**src/rtl/easy_axis_traffic_gen.sv**
```systemverilog
// AXI4-Stream traffic source: bursts of counter or PRBS words with a programmable
// burst length, burst count and inter-burst gap, fully honouring tready back-pressure.
module easy_axis_traffic_gen #(
  parameter int DWIDTH = 32,
  parameter int LEN_W  = 16
) (
  input  logic              clk,
  input  logic              rst_n,
  input  logic              start,
  input  logic              mode,
  input  logic [31:0]       seed,
  input  logic [LEN_W-1:0]  burst_len,
  input  logic [LEN_W-1:0]  burst_num,
  input  logic [LEN_W-1:0]  gap_len,
  output logic [DWIDTH-1:0] m_axis_tdata,
  output logic              m_axis_tvalid,
  output logic              m_axis_tlast,
  input  logic              m_axis_tready,
  output logic              busy,
  output logic              done,
  output logic [31:0]       words_sent
);

  typedef enum logic [1:0] {
    S_IDLE = 2'd0,
    S_SEND = 2'd1,
    S_GAP  = 2'd2,
    S_DONE = 2'd3
  } state_t;

  // Copies the 32-bit pattern word across the bus; upper copies are cut off at DWIDTH.
  function automatic logic [DWIDTH-1:0] f_rep(input logic [31:0] v);
    logic [DWIDTH-1:0] o;
    o = '0;
    for (int i = 0; i < DWIDTH; i++) begin
      o[i] = v[i % 32];
    end
    return o;
  endfunction

  // Next pattern word: +1 counter, or Galois LFSR x^32+x^22+x^2+x+1 shifting right.
  function automatic logic [31:0] f_step(input logic m, input logic [31:0] v);
    logic [31:0] o;
    if (!m) begin
      o = v + 32'd1;
    end else if (v[0]) begin
      o = (v >> 1) ^ 32'h8020_0003;
    end else begin
      o = v >> 1;
    end
    return o;
  endfunction

  state_t            r_state;
  logic              r_mode;
  logic [LEN_W-1:0]  r_burst_len;
  logic [LEN_W-1:0]  r_burst_num;
  logic [LEN_W-1:0]  r_gap_len;
  logic [LEN_W-1:0]  r_beat_cnt;
  logic [LEN_W-1:0]  r_burst_cnt;
  logic [LEN_W-1:0]  r_gap_cnt;
  logic [31:0]       r_val;
  logic [DWIDTH-1:0] r_tdata;
  logic              r_tvalid;
  logic              r_tlast;
  logic              r_busy;
  logic              r_done;
  logic [31:0]       r_words;

  logic              w_accept;
  logic [31:0]       w_next_val;
  logic [31:0]       w_seed_val;
  logic              w_last_burst;
  logic [LEN_W-1:0]  w_beat_inc;

  assign w_accept     = r_tvalid & m_axis_tready;
  assign w_next_val   = f_step(r_mode, r_val);
  // An all-zero LFSR would lock up, so a zero PRBS seed is promoted to 1.
  assign w_seed_val   = (mode && (seed == 32'd0)) ? 32'd1 : seed;
  assign w_last_burst = (r_burst_cnt == (r_burst_num - {{(LEN_W-1){1'b0}}, 1'b1}));
  assign w_beat_inc   = r_beat_cnt + {{(LEN_W-1){1'b0}}, 1'b1};

  // Run-control FSM; every output is a register updated here.
  always_ff @(posedge clk) begin
    if (!rst_n) begin
      r_state     <= S_IDLE;
      r_mode      <= 1'b0;
      r_burst_len <= '0;
      r_burst_num <= '0;
      r_gap_len   <= '0;
      r_beat_cnt  <= '0;
      r_burst_cnt <= '0;
      r_gap_cnt   <= '0;
      r_val       <= 32'd0;
      r_tdata     <= '0;
      r_tvalid    <= 1'b0;
      r_tlast     <= 1'b0;
      r_busy      <= 1'b0;
      r_done      <= 1'b0;
      r_words     <= 32'd0;
    end else begin
      r_done <= 1'b0;
      case (r_state)
        S_IDLE: begin
          if (start) begin
            r_mode      <= mode;
            r_burst_len <= burst_len;
            r_burst_num <= burst_num;
            r_gap_len   <= gap_len;
            r_beat_cnt  <= '0;
            r_burst_cnt <= '0;
            r_val       <= w_seed_val;
            r_tdata     <= f_rep(w_seed_val);
            r_words     <= 32'd0;
            r_busy      <= 1'b1;
            if ((burst_len == '0) || (burst_num == '0)) begin
              r_tlast <= 1'b0;
              r_state <= S_DONE;
            end else begin
              r_tlast  <= (burst_len == {{(LEN_W-1){1'b0}}, 1'b1});
              r_tvalid <= 1'b1;
              r_state  <= S_SEND;
            end
          end else begin
            r_state <= S_IDLE;
          end
        end
        S_SEND: begin
          if (w_accept) begin
            r_words <= r_words + 32'd1;
            r_val   <= w_next_val;
            r_tdata <= f_rep(w_next_val);
            if (r_tlast) begin
              r_beat_cnt  <= '0;
              r_burst_cnt <= r_burst_cnt + {{(LEN_W-1){1'b0}}, 1'b1};
              if (w_last_burst) begin
                r_tvalid <= 1'b0;
                r_tlast  <= 1'b0;
                r_state  <= S_DONE;
              end else if (r_gap_len == '0) begin
                r_tlast <= (r_burst_len == {{(LEN_W-1){1'b0}}, 1'b1});
                r_state <= S_SEND;
              end else begin
                r_tlast   <= (r_burst_len == {{(LEN_W-1){1'b0}}, 1'b1});
                r_tvalid  <= 1'b0;
                r_gap_cnt <= r_gap_len;
                r_state   <= S_GAP;
              end
            end else begin
              r_beat_cnt <= w_beat_inc;
              r_tlast    <= (w_beat_inc == (r_burst_len - {{(LEN_W-1){1'b0}}, 1'b1}));
            end
          end else begin
            r_state <= S_SEND;
          end
        end
        S_GAP: begin
          if (r_gap_cnt == {{(LEN_W-1){1'b0}}, 1'b1}) begin
            r_tvalid <= 1'b1;
            r_state  <= S_SEND;
          end else begin
            r_gap_cnt <= r_gap_cnt - {{(LEN_W-1){1'b0}}, 1'b1};
          end
        end
        S_DONE: begin
          r_done  <= 1'b1;
          r_busy  <= 1'b0;
          r_state <= S_IDLE;
        end
        default: begin
          r_state <= S_IDLE;
        end
      endcase
    end
  end

  assign m_axis_tdata  = r_tdata;
  assign m_axis_tvalid = r_tvalid;
  assign m_axis_tlast  = r_tlast;
  assign busy          = r_busy;
  assign done          = r_done;
  assign words_sent    = r_words;

endmodule

```
**config.mk**
```make
export PLATFORM = asap7
export DESIGN_NAME = easy_axis_traffic_gen
export DESIGN_NICKNAME = d
export VERILOG_FILES = /design/src/rtl/easy_axis_traffic_gen.sv
export SDC_FILE = /design/constraint.sdc
export NUM_CORES = 1
export LEC_CHECK = 0
export BUFFER_PORTS_ARGS = -buffer_cell BUFx2_ASAP7_75t_R
export CAP_MARGIN = 20
export CELL_PAD_IN_SITES_DETAIL_PLACEMENT = 1
export CELL_PAD_IN_SITES_GLOBAL_PLACEMENT = 2
export CORE_MARGIN = 2.5
export CORE_UTILIZATION = 30
export CORNER = TC
export CTS_CLUSTER_DIAMETER = 5
export DETAILED_ROUTE_END_ITERATION = 7
export PLACE_DENSITY = 0.79
export RECOVER_POWER = 100
export SETUP_SLACK_MARGIN = 5.0
export SYNTH_ARGS = -nofsm -noshare
export SYNTH_HDL_FRONTEND = slang
export SYNTH_SLANG_ARGS = --single-unit
```
**constraint.sdc**
```tcl
# times in ps, capacitances in fF
create_clock -name clk -period 570 [get_ports clk]
set_input_delay 28.5 -clock clk [delete_from_list [all_inputs] [get_ports clk]]
set_output_delay 28.5 -clock clk [all_outputs]
set_load 0.5 [all_outputs]
```
-- Word level (Yosys, flattened, before mapping)
Index checks and enable logic that the tools add are counted.
- register bits: 167
- bits of input ports: 85
- output and inout bits: 68
- logic and storage cells: 106
- $add $sub $neg: 7
- eq/ne operators: 18
- muxes and demuxes: 47
- bitwise logic cells: 2
- reduce and logical (&&, ||, !) cells: 18
- operators by type and width (kind ; count):
    $mux W32 ; 7
    $mux W16 ; 10
    $pmux W32 S2 ; 2
    $pmux W16 S2 ; 3
    $add A32 B1 Y32 const B ; 2
    $eq A16 B1 Y1 const B ; 3
    $logic_not A16 Y1 ; 3
    $sub A16 B1 Y16 const B ; 3
    $add A16 B1 Y16 const B ; 2
    $eq A16 B16 Y1 ; 2
    $logic_not A32 Y1 ; 1
    $ne A2 B2 Y1 const B ; 8
    $mux W1 ; 14
    $mux W2 ; 7
    $pmux W2 S4 ; 1
    $reduce_and A7 Y1 ; 1
    $ne A3 B3 Y1 const B ; 2
    $reduce_and A2 Y1 ; 3
    $reduce_and A6 Y1 ; 1
    $reduce_bool A2 Y1 ; 3
    $eq A2 B2 Y1 const B ; 2
    $not A3 Y4 ; 1
    $pmux W1 S2 ; 2
    $reduce_and A4 Y1 ; 1
    other kinds (8) ; 8

-- Longest topological paths before layout
Gate-level depths: netlist of the first run.
- depth after elaboration: 6
- mapped depth: 11

-- Worst setup path before layout of the first run
No wires, ideal clock.
- path type: reg2reg
- start: reg, netlist name m_axis_tdata[0]
- end: reg r_tdata[31], in the netlist m_axis_tdata[31]
- arrival time: 437.8 ps
- data required time: 548.5 ps
- path slack: 110.7 ps
- cell stages (with the launch flop): 10
- path buffers: 1
- cells stage by stage: DFFHQNx1 -> OR4x1 -> BUFx3 -> OR5x1 -> OR4x1 -> OR4x1 -> OR4x1 -> OR4x1 -> OA211x2 -> AOI21x1
- RTL lines (what ; line ; source):
    to (signal assigned) ; 113 ; r_tdata <= f_rep(w_seed_val);
    to (signal assigned) ; 132 ; r_tdata <= f_rep(w_next_val);
    to (decl) ; 63 ; logic [DWIDTH-1:0] r_tdata;

-- Final worst setup path of the first run
- start: reg r_burst_num[1]
- end: reg r_gap_cnt[15]
- cells in the longest elaborated chain, start to end: 4
- ends and longest elaborated chain (what ; line ; source):
    from (decl) ; 57 ; logic [LEN_W-1:0] r_burst_num;
    from (signal assigned) ; 108 ; r_burst_num <= burst_num;
    $sub A16 B1 Y16 ; 80 ; assign w_last_burst = (r_burst_cnt == (r_burst_num - {{(LEN_W-1){1'b0}}, 1'b1}));
    $eq A16 B16 Y1 ; 80 ;
    $ne A2 B2 Y1 (no source line) ; n/a ;
    $reduce_and A6 Y1 (no source line) ; n/a ;
    to (signal assigned) ; 146 ; r_gap_cnt <= r_gap_len;
    to (signal assigned) ; 162 ; r_gap_cnt <= r_gap_cnt - {{(LEN_W-1){1'b0}}, 1'b1};
    to (decl) ; 61 ; logic [LEN_W-1:0] r_gap_cnt;
Every way passes these cells.
A chain may end at the register's enable or synchronous reset.

==> out/metrics.cfg, run 1 <==
[outcome]
status=finished clean

[global_routing]
grt_usage_pct=6.660
first_global_vias=10980
grt_pass1_wl_um=6174
gr-total-overflow=0
grt_max_degree=103

[critical_path]
cp_max_fo=13
r2r_end=r_gap_cnt[15]$_SDFFE_PN0P_
worstSetupStartpointType=register
r2r-start=r_burst_num[1]$_SDFFE_PN0P_
reg2reg_depth=9
critPathKind=register to register
worst_ep_required_time_ps=635
crit_arrival_ps=567
critPathCaptureType=register
r2r_slack_ps=68

[die]
die_w_um=27.06
die-area_sq_um=732.1
core_sq_um=474.7
row_count=80
initial_utilization_pct=30.75
chipHeight_um=27.06
io_pins=153

[timing]
fmax_mhz=1992
slew_headroom_pct=27.82
clock_skew_ps=8.679
final-setup-viol-count=0
tightest_slew_ps=231.0
setup_tns_ps=0
holdWs_ps=6.835
min_period_ps=501.9
slew_viol_final=0
min_period_over_period_pct=88.06
rsz0062_at_grt=false
hold_violations=0

[clocking]
cts_max_level=4
numCtsBuffers=17
cts_tree=built
cts.sink_count=167
clock_latency_ps=83
cts_buffer_depth=2
clkTransAtPathRegs_ps=13
cts_root_buf=BUFx8
cts_resized=0

[yosys]
seq_area_frac_synth_pct=33.36
syn_nets=1258
synthFlopType=DFFHQNx1
synth_cell_type_count=33
synth-seq-cells=167
ys_warn_count=1
avgSynthCellArea_sq_um=0.1244
synthArstFlopShare_pct=0
postSynthCellCount=1173
synthesis.area_sq_um=146.0

[worst_hold_path]
hold_class=input port to register
hold_path_end=m_axis_tdata[22]$_SDFFE_PN0P_
whs_path_depth=5
hp-start=seed[22]

[final_layout]
layout.nets=1479
drive_above_1_share_pct=43.67
final_area_sq_um=172.8
final_cell_mix=BUFx2 (272), DFFHQNx1 (167), INVx1 (130), NAND2x1 (82), OA211x2 (77)
syn_to_final_growth_pct=18.36
final_common_cell=BUFx2
antenna_cells=0
nFillCells=2807

[placed_design]
place_congestion=0.5537
place_area_sq_um=157.8
place_hpwl_um=2899
numPortBuffers=152

[pwr]
power.leakage_nw=158.6
powerDensity_nw_per_um2=6131
ir_drop_mv=2.527
totalPowerFinal_mw=1.059

[drt]
ant_nets=0
drt-m2-wl_um=1728
routed_via_density=7.467
wl_um=4067
dr_wl_m3_um=1894
wl_m4_um=333
avgRoutedWirePerCell_um=2.597
drtIter0Drc=240
num_vias=11690
firstDrtPassIters=4
drc=0

[run]
max_cap_violations=0

-- metal layers --
metal / track usage [%] / part of all wire (%) / up-vias
M6: 0 / 0 / 0
M3: 12.80 / 47 / 534
M7: 0 / 0 / -
M2: 15.28 / 42 / 6468
M1: - / - / 4603
M4: 2.605 / 8.2 / 88
M5: 1.761 / 2.7 / 0
-- cell usage after synthesis, types with 3 or more instances --
cell	count	area share (%)
NOR2x1	46	2.8
OR5x1	24	1.9
OAI21x1	28	2.2
OA222x2	10	1.2
AND4x1	27	1.9
AND2x2	53	3.2
BUFx2	70	3.5
INVx1	130	3.9
AO22x1	5	0.45
OR2x2	25	1.5
AO32x1	16	1.3
AO21x1	58	3.5
AO222x2	8	0.96
OAI22x1	4	0.40
NOR3x1	3	0.33
OA211x2	77	6.2
OR4x1	28	2.0
NAND2x1	82	4.9
AND5x1	11	0.88
DFFHQNx1	167	33
XOR2x2	21	2.3
OA21x2	54	3.8
AOI21x1	15	1.2
OR3x1	60	3.6
NAND3x1	4	0.44
AOI211x1	4	0.48
AND3x1	74	4.4
AO221x1	5	0.50
XNOR2x2	60	6.6
-- sequential cells by signal (all words and copies together) (netlist names) --
register / cells
r_state: 2
r_beat_cnt: 16
busy: 1
r_gap_cnt: 16
m_axis_tdata: 32
m_axis_tvalid: 1
r_gap_len: 16
r_burst_num: 16
words_sent: 32
m_axis_tlast: 1
r_burst_len: 16
r_mode: 1
r_burst_cnt: 16
done: 1
-- metrics by stage --
| step | cells | util, % | setup WS (ps) |
|---|---|---|---|
| after floorplan | 1173 | - | 110.7 |
| after global routing | 1566 | 36.39 | 51.94 |
| after detailed placement | 1427 | 33.25 | 71.83 |
| final | 1566 | 36.39 | 68.07 |
| after CTS | 1566 | 36.44 | 76.17 |
| after global placement | 1427 | 33.25 | 80.16 |
-- critical path, cell delays in order (launching register included) --
cell and delay, ps:
DFFHQNx1 76, AND4x1 74, AND5x1 54, XNOR2x2 36, OA211x2 36, AND4x1 33
OAI21x1 61, BUFx2 58, OA21x2 30, OA21x2 20
-- report_power, final --
group	leakage, nW	switching [mW]	total (mW)	internal [mW]
clock	11.1	0.151	0.408	0.258
sequential	37.1	0.0291	0.409	0.380
combinational	110	0.113	0.241	0.128
total	159	0.293	1.06	0.766
-- worst max-delay path by stage --
stage / from / endpoint / depth (start not counted)
finish: r_burst_num[1]$_SDFFE_PN0P_ / r_gap_cnt[15]$_SDFFE_PN0P_ / 9
CTS: r_state[0]$_SDFFE_PN0P_ / words_sent[24]$_SDFFE_PN0P_ / 8
detailed placement: r_state[0]$_SDFFE_PN0P_ / words_sent[24]$_SDFFE_PN0P_ / 8
global route: r_burst_num[1]$_SDFFE_PN0P_ / r_gap_cnt[15]$_SDFFE_PN0P_ / 9
floorplan: m_axis_tdata[0]$_SDFFE_PN0P_ / m_axis_tdata[31]$_SDFFE_PN0P_ / 9
global placement: r_state[0]$_SDFFE_PN0P_ / words_sent[24]$_SDFFE_PN0P_ / 8
-- cells by family after synthesis --
group	Yosys count	synth area share, %
xor+xnor	81	8.900
flops	167	33.36
buf+inv	201	7.452
compound gates	287	22.50
simple gates	437	27.79
-- layout make-up --
| cell class | count | area (sq um) | area share [%] |
|---|---|---|---|
| clock buffer | 27 | 6.969 | 4.034 |
| clock inverter | 4 | 0.3208 | 0.1857 |
| inverter | 130 | 5.686 | 3.291 |
| multi-input combinational | 805 | 86.39 | 50.00 |
| sequential | 167 | 48.70 | 28.19 |
| tap | 160 | 4.666 | 2.701 |
| timing repair buffer | 273 | 20.03 | 11.60 |
-- repair_timing --
action,in CTS,in global routing
hold endpoints to repair,72,0
setup buffers,0,0
hold buffers,108,0
Power figures use the tool's default switching activity.
==> run 2, diff against run 1 <==
Settings changed: CAP_MARGIN 20 to 40, PLACE_DENSITY 0.79 to unset, PLACE_DENSITY_LB_ADDON set to 0.1.
==> run 2 against run 1 <==
  * Cell area is essentially flat
  * Via count shrank 2.2%
  * Wire length grew 3.8%
  * Die area is the same
  * Count of clock-buffer cells in the layout is the same
  * Global-route usage grew 0.26 points
  * Critical path type unchanged
  * Final cell count grew 0.19%
  * Sequential share of layout area is essentially flat
  * Utilization is essentially flat
  * Largest power group unchanged
  * Largest cell class unchanged
  * First-iteration DRC count shrank 17%
  * Sequential power is essentially flat
==> out/metrics.cfg, run 2 (synthesis results as in run 1) <==
[die]
row_count=80
die_w_um=27.06
initial_utilization_pct=30.75
io_pins=153
chipHeight_um=27.06
core_sq_um=474.7
die-area_sq_um=732.1

[placed_design]
place_congestion=0.5375
place_inst=1429
numPortBuffers=152
place_hpwl_um=3113

[timing]
fmax_mhz=2004
clock_skew_ps=12.87
hold_violations=0
setup_tns_ps=0
rsz0062_at_grt=false
slew_headroom_pct=30.31
min_period_ps=499.0
tightest_slew_ps=223.0
final-setup-viol-count=0
slew_viol_final=0
min_period_over_period_pct=87.54

[final_layout]
layout.cells.non_filler=1569
final_common_cell=BUFx2
fin_util_pct=36.41
syn_to_final_growth_pct=18.41
nFillCells=2893
drive_above_1_share_pct=43.79
regArea_sq_um=48.70
layout.nets=1481
multi_input_area_sq_um=86.39
antenna_cells=0
final_cell_mix=BUFx2 (272), DFFHQNx1 (167), INVx1 (130), NAND2x1 (82), OA211x2 (77)

[critical_path]
worst_ep_required_time_ps=648
reg2reg_depth=9
critPathCaptureType=register
r2r_slack_ps=71
critPathKind=register to register
crit_chain=AND4x1 > AND4x1 > AND3x1 > OA22x2 > AND4x1 > OAI21x1 > BUFx2 > OA211x2 > OA21x2
r2r_end=r_gap_cnt[8]$_SDFFE_PN0P_
slowest_delay_ps=76
r2r-start=r_burst_num[1]$_SDFFE_PN0P_
crit_path_frequent_cell=AND4x1
crit_slowest_cell=DFFHQNx1
worstSetupStartpointType=register
cp_max_fo=18
crit_arrival_ps=577

[global_routing]
grt_usage_pct=6.923
gr-total-overflow=0
grt_max_degree=45
first_global_vias=11180
grt_pass1_wl_um=6385

[drt]
wl_m4_um=250
drt-m2-wl_um=1857
drtIter0Drc=200
num_vias=11430
routed_via_density=7.285
dr_wl_m3_um=1964
drc=0
wl_um=4220
ant_nets=0
firstDrtPassIters=3
avgRoutedWirePerCell_um=2.690

[clocking]
clkTransAtPathRegs_ps=14
cts_resized=0
numCtsBuffers=17
postCtsSetupRepairBufs=0
cts.sink_count=167
clock_latency_ps=88
cts_buffer_depth=2
cts_tree=built
cts_root_buf=BUFx8
cts_max_level=4

[run]
max_cap_violations=0

[pwr]
ir_drop_mv=3.314
powerDensity_nw_per_um2=6021
power.leakage_nw=158.6

[worst_hold_path]
hold_path_end=r_gap_len[8]$_SDFFE_PN0P_
hold_class=input port to register
whs_path_depth=4
hp-start=gap_len[8]

[outcome]
status=finished clean

==> run 2: routing by layer <==
metal	GRT usage [%]	vias up	share of wire, %
M7	0	-	0
M5	2.031	0	3.5
M3	13.38	363	47
M6	0	0	0
M4	2.626	97	5.9
M1	-	4608	-
M2	15.69	6362	44
==> run 2: area by class of cell <==
class / count / area share [%]
clock inverter: 5 / 0.2278
inverter: 130 / 3.290
clock buffer: 27 / 3.771
tap: 160 / 2.700
multi-input combinational: 805 / 49.98
sequential: 167 / 28.18
timing repair buffer: 275 / 11.85
==> run 2: worst max path at each step <==
stage	start	to	slack, ps	cells after the start
6_report	r_burst_num[1]$_SDFFE_PN0P_	r_gap_cnt[8]$_SDFFE_PN0P_	71	9
5_1_grt	r_burst_num[1]$_SDFFE_PN0P_	r_gap_cnt[11]$_SDFFE_PN0P_	46	9
2_1_floorplan	m_axis_tdata[0]$_SDFFE_PN0P_	m_axis_tdata[31]$_SDFFE_PN0P_	111	9
3_3_place_gp	m_axis_tdata[0]$_SDFFE_PN0P_	m_axis_tdata[31]$_SDFFE_PN0P_	86	8
3_5_place_dp	m_axis_tdata[0]$_SDFFE_PN0P_	m_axis_tdata[31]$_SDFFE_PN0P_	80	8
4_1_cts	m_axis_tdata[0]$_SDFFE_PN0P_	m_axis_tdata[31]$_SDFFE_PN0P_	76	8
==> run 2: worst max-delay path: cells and delay by family, from the launching register on <==
kind / cells / cell delay (ps)
DFF: 1 / 76
AOI/OAI and AO/OA: 4 / 137
and+or+nand+nor: 4 / 213
buffers and inverters: 1 / 58
==> run 2: repair_timing <==
action,4_1_cts,5_1_grt
endpoints found under the hold margin,72,0
setup endpoints to repair,0,0
hold buffers,108,0
==> run 2: per-stage QoR <==
step                hold slack [ps]  cell area [sq um]  setup slack (ps)  total power [mW]
global placement              64.25              157.9             85.80            0.6512
floorplan                     47.90              146.0             110.7            0.6058
finish                        6.881              172.8             71.00             1.041
global route                0.04170              172.8             46.07             1.077
CTS                           1.480              173.1             76.35             1.053
detailed placement            64.56              158.3             79.68            0.6516
==> run 2: power breakdown <==
group	switching [mW]	total (mW)	internal (mW)
combinational	0.113	0.242	0.129
clock	0.152	0.389	0.238
sequential	0.0293	0.409	0.380
total	0.294	1.04	0.746
==> run 3, diff against run 2 <==
--- a/config.mk
+++ b/config.mk
@@ -15,3 +15,5 @@
 export CTS_CLUSTER_DIAMETER = 5
+export CTS_CLUSTER_SIZE = 8
 export DETAILED_ROUTE_END_ITERATION = 7
+export HOLD_SLACK_MARGIN = 15.0
 export PLACE_DENSITY_LB_ADDON = 0.1
==> constraint.sdc (replaced) <==
# times in ps, capacitances in fF
create_clock -name clk -period 570 [get_ports clk]
set_input_delay 114 -clock clk [delete_from_list [all_inputs] [get_ports clk]]
set_output_delay 114 -clock clk [all_outputs]
set_load 0.5 [all_outputs]
==> run 3 against run 2 <==
  * Final cell count down 6.8%
  * Hold slack improved by 54 ps
  * Global-route usage is 0.18 points lower
  * Clock skew is 3.9 ps lower
  * Largest cell class unchanged
  * Largest power group is now the clock network
==> out/metrics.cfg, run 3 (synthesis results as in run 1) <==
[clocking]
cts_tree=built
cts_root_buf=BUFx8
cts_resized=0
cts_buffer_depth=2
clock_latency_ps=86
numCtsBuffers=17
postCtsSetupRepairBufs=0
clkTransAtPathRegs_ps=13
cts.sink_count=167
cts_hold_buf=0
cts_max_level=4

[global_routing]
first_global_vias=10590
grt_max_degree=121
grt_pass1_wl_um=6182
gr-total-overflow=0
grt_usage_pct=6.745

[timing]
slew_viol_final=0
hold_violations=0
rsz0062_at_grt=false
final-setup-viol-count=0
slew_headroom_pct=33.95
min_period_ps=503.0
fmax_mhz=1988
min_period_over_period_pct=88.25
setup_slack_ps=66.97
clock_skew_ps=9.009
setup_tns_ps=0
tightest_slew_ps=211.4

[final_layout]
final_common_cell=DFFHQNx1
drive_above_1_share_pct=39.17
nFillCells=2772
antenna_cells=0
layout.nets=1375
final_cell_mix=DFFHQNx1 (167), BUFx2 (165), INVx1 (130), NAND2x1 (82), OA211x2 (77)
fin_util_pct=34.96
multi_input_area_sq_um=86.39
syn_to_final_growth_pct=13.71
regArea_sq_um=48.70

[placed_design]
place_ws_ps=58.54
numPortBuffers=152
place_congestion=0.5334
place_hpwl_um=3078

[critical_path]
worstSetupStartpointType=register
critPathCaptureType=register
crit_arrival_ps=579
critPathKind=register to register
worst_ep_required_time_ps=646
critPathLaunch=r_burst_num[1]$_SDFFE_PN0P_
cp_max_fo=18
r2r-start=r_burst_num[1]$_SDFFE_PN0P_

[drt]
ant_nets=0
num_vias=11090
routed_via_density=7.584
firstDrtPassIters=4
drc=0
drtIter0Drc=292
wl_um=4142
avgRoutedWirePerCell_um=2.833

[die]
io_pins=153
row_count=80
core_sq_um=474.7
die_w_um=27.06
chipHeight_um=27.06
initial_utilization_pct=30.75
die-area_sq_um=732.1

[worst_hold_path]
hp-start=gap_len[1]
hold_class=input port to register

[pwr]
powerDensity_nw_per_um2=6546
ir_drop_mv=2.484
power.leakage_nw=153.0

[run]
max_cap_violations=0

[outcome]
status=finished clean

==> run 3: cell types whose count changed in the layout (fill, tap and decap cells not counted) <==
| cell | delta |
|---|---|
| BUFx24 | +3 |
| INVx6 | +1 |
| BUFx6f | +1 |
| BUFx3 | -1 |
| BUFx10 | -1 |
| BUFx4f | -3 |
| BUFx2 | -107 |
==> run 3: per-layer routing <==
layer / vias to the layer above / GRT usage (%) / part of all wire [%] / wire [um]
M7: - / 0 / 0 / 0
M1: 4395 / - / - / -
M2: 6217 / 15.25 / 43 / 1800
M3: 373 / 12.77 / 46 / 1895
M6: 0 / 0 / 0 / 0
M5: 0 / 2.501 / 4.3 / 180
M4: 103 / 2.453 / 6.4 / 266
==> run 3: area by class of cell <==
cell class	count	area share, %
multi-input combinational	805	52.05
sequential	167	29.34
timing repair buffer	169	7.502
clock buffer	25	4.559
inverter	130	3.426
tap	160	2.811
clock inverter	6	0.3075
==> run 3: power breakdown <==
group / internal, mW / switching [mW] / total (mW)
clock network: 0.288 / 0.160 / 0.448
registers: 0.380 / 0.0286 / 0.408
logic: 0.119 / 0.111 / 0.230
==> run 3: path summary, 6_finish.rpt <==
check	to	slack (ps)	cells past startpoint
max	r_gap_cnt[8]$_SDFFE_PN0P_	67	9
min	r_gap_len[1]$_SDFFE_PN0P_	61	2
max reg2reg	r_gap_cnt[8]$_SDFFE_PN0P_	67	9
min reg2reg	r_burst_cnt[10]$_SDFFE_PN0P_	67	1
==> run 3: through the flow <==
stage	cell area, sq um	power, mW	hold slack (ps)	cells
2_1_floorplan	146.0	0.6058	62.26	1173
3_3_place_gp	158.2	0.6521	67.54	1431
3_5_place_dp	158.2	0.6517	66.62	1431
4_1_cts	166.3	1.099	50.91	1462
5_1_grt	166.0	1.122	53.18	1462
6_report	166.0	1.086	60.62	1462
==> run 3: worst max-delay path: stages (launching register included) <==
cell      delay [ps]
DFFHQNx1          78
AND4x1            73
AND4x1            58
AND3x1            30
OA22x2            22
AND4x1            54
OAI21x1           38
BUFx2             57
OA211x2           54
OA21x2            24
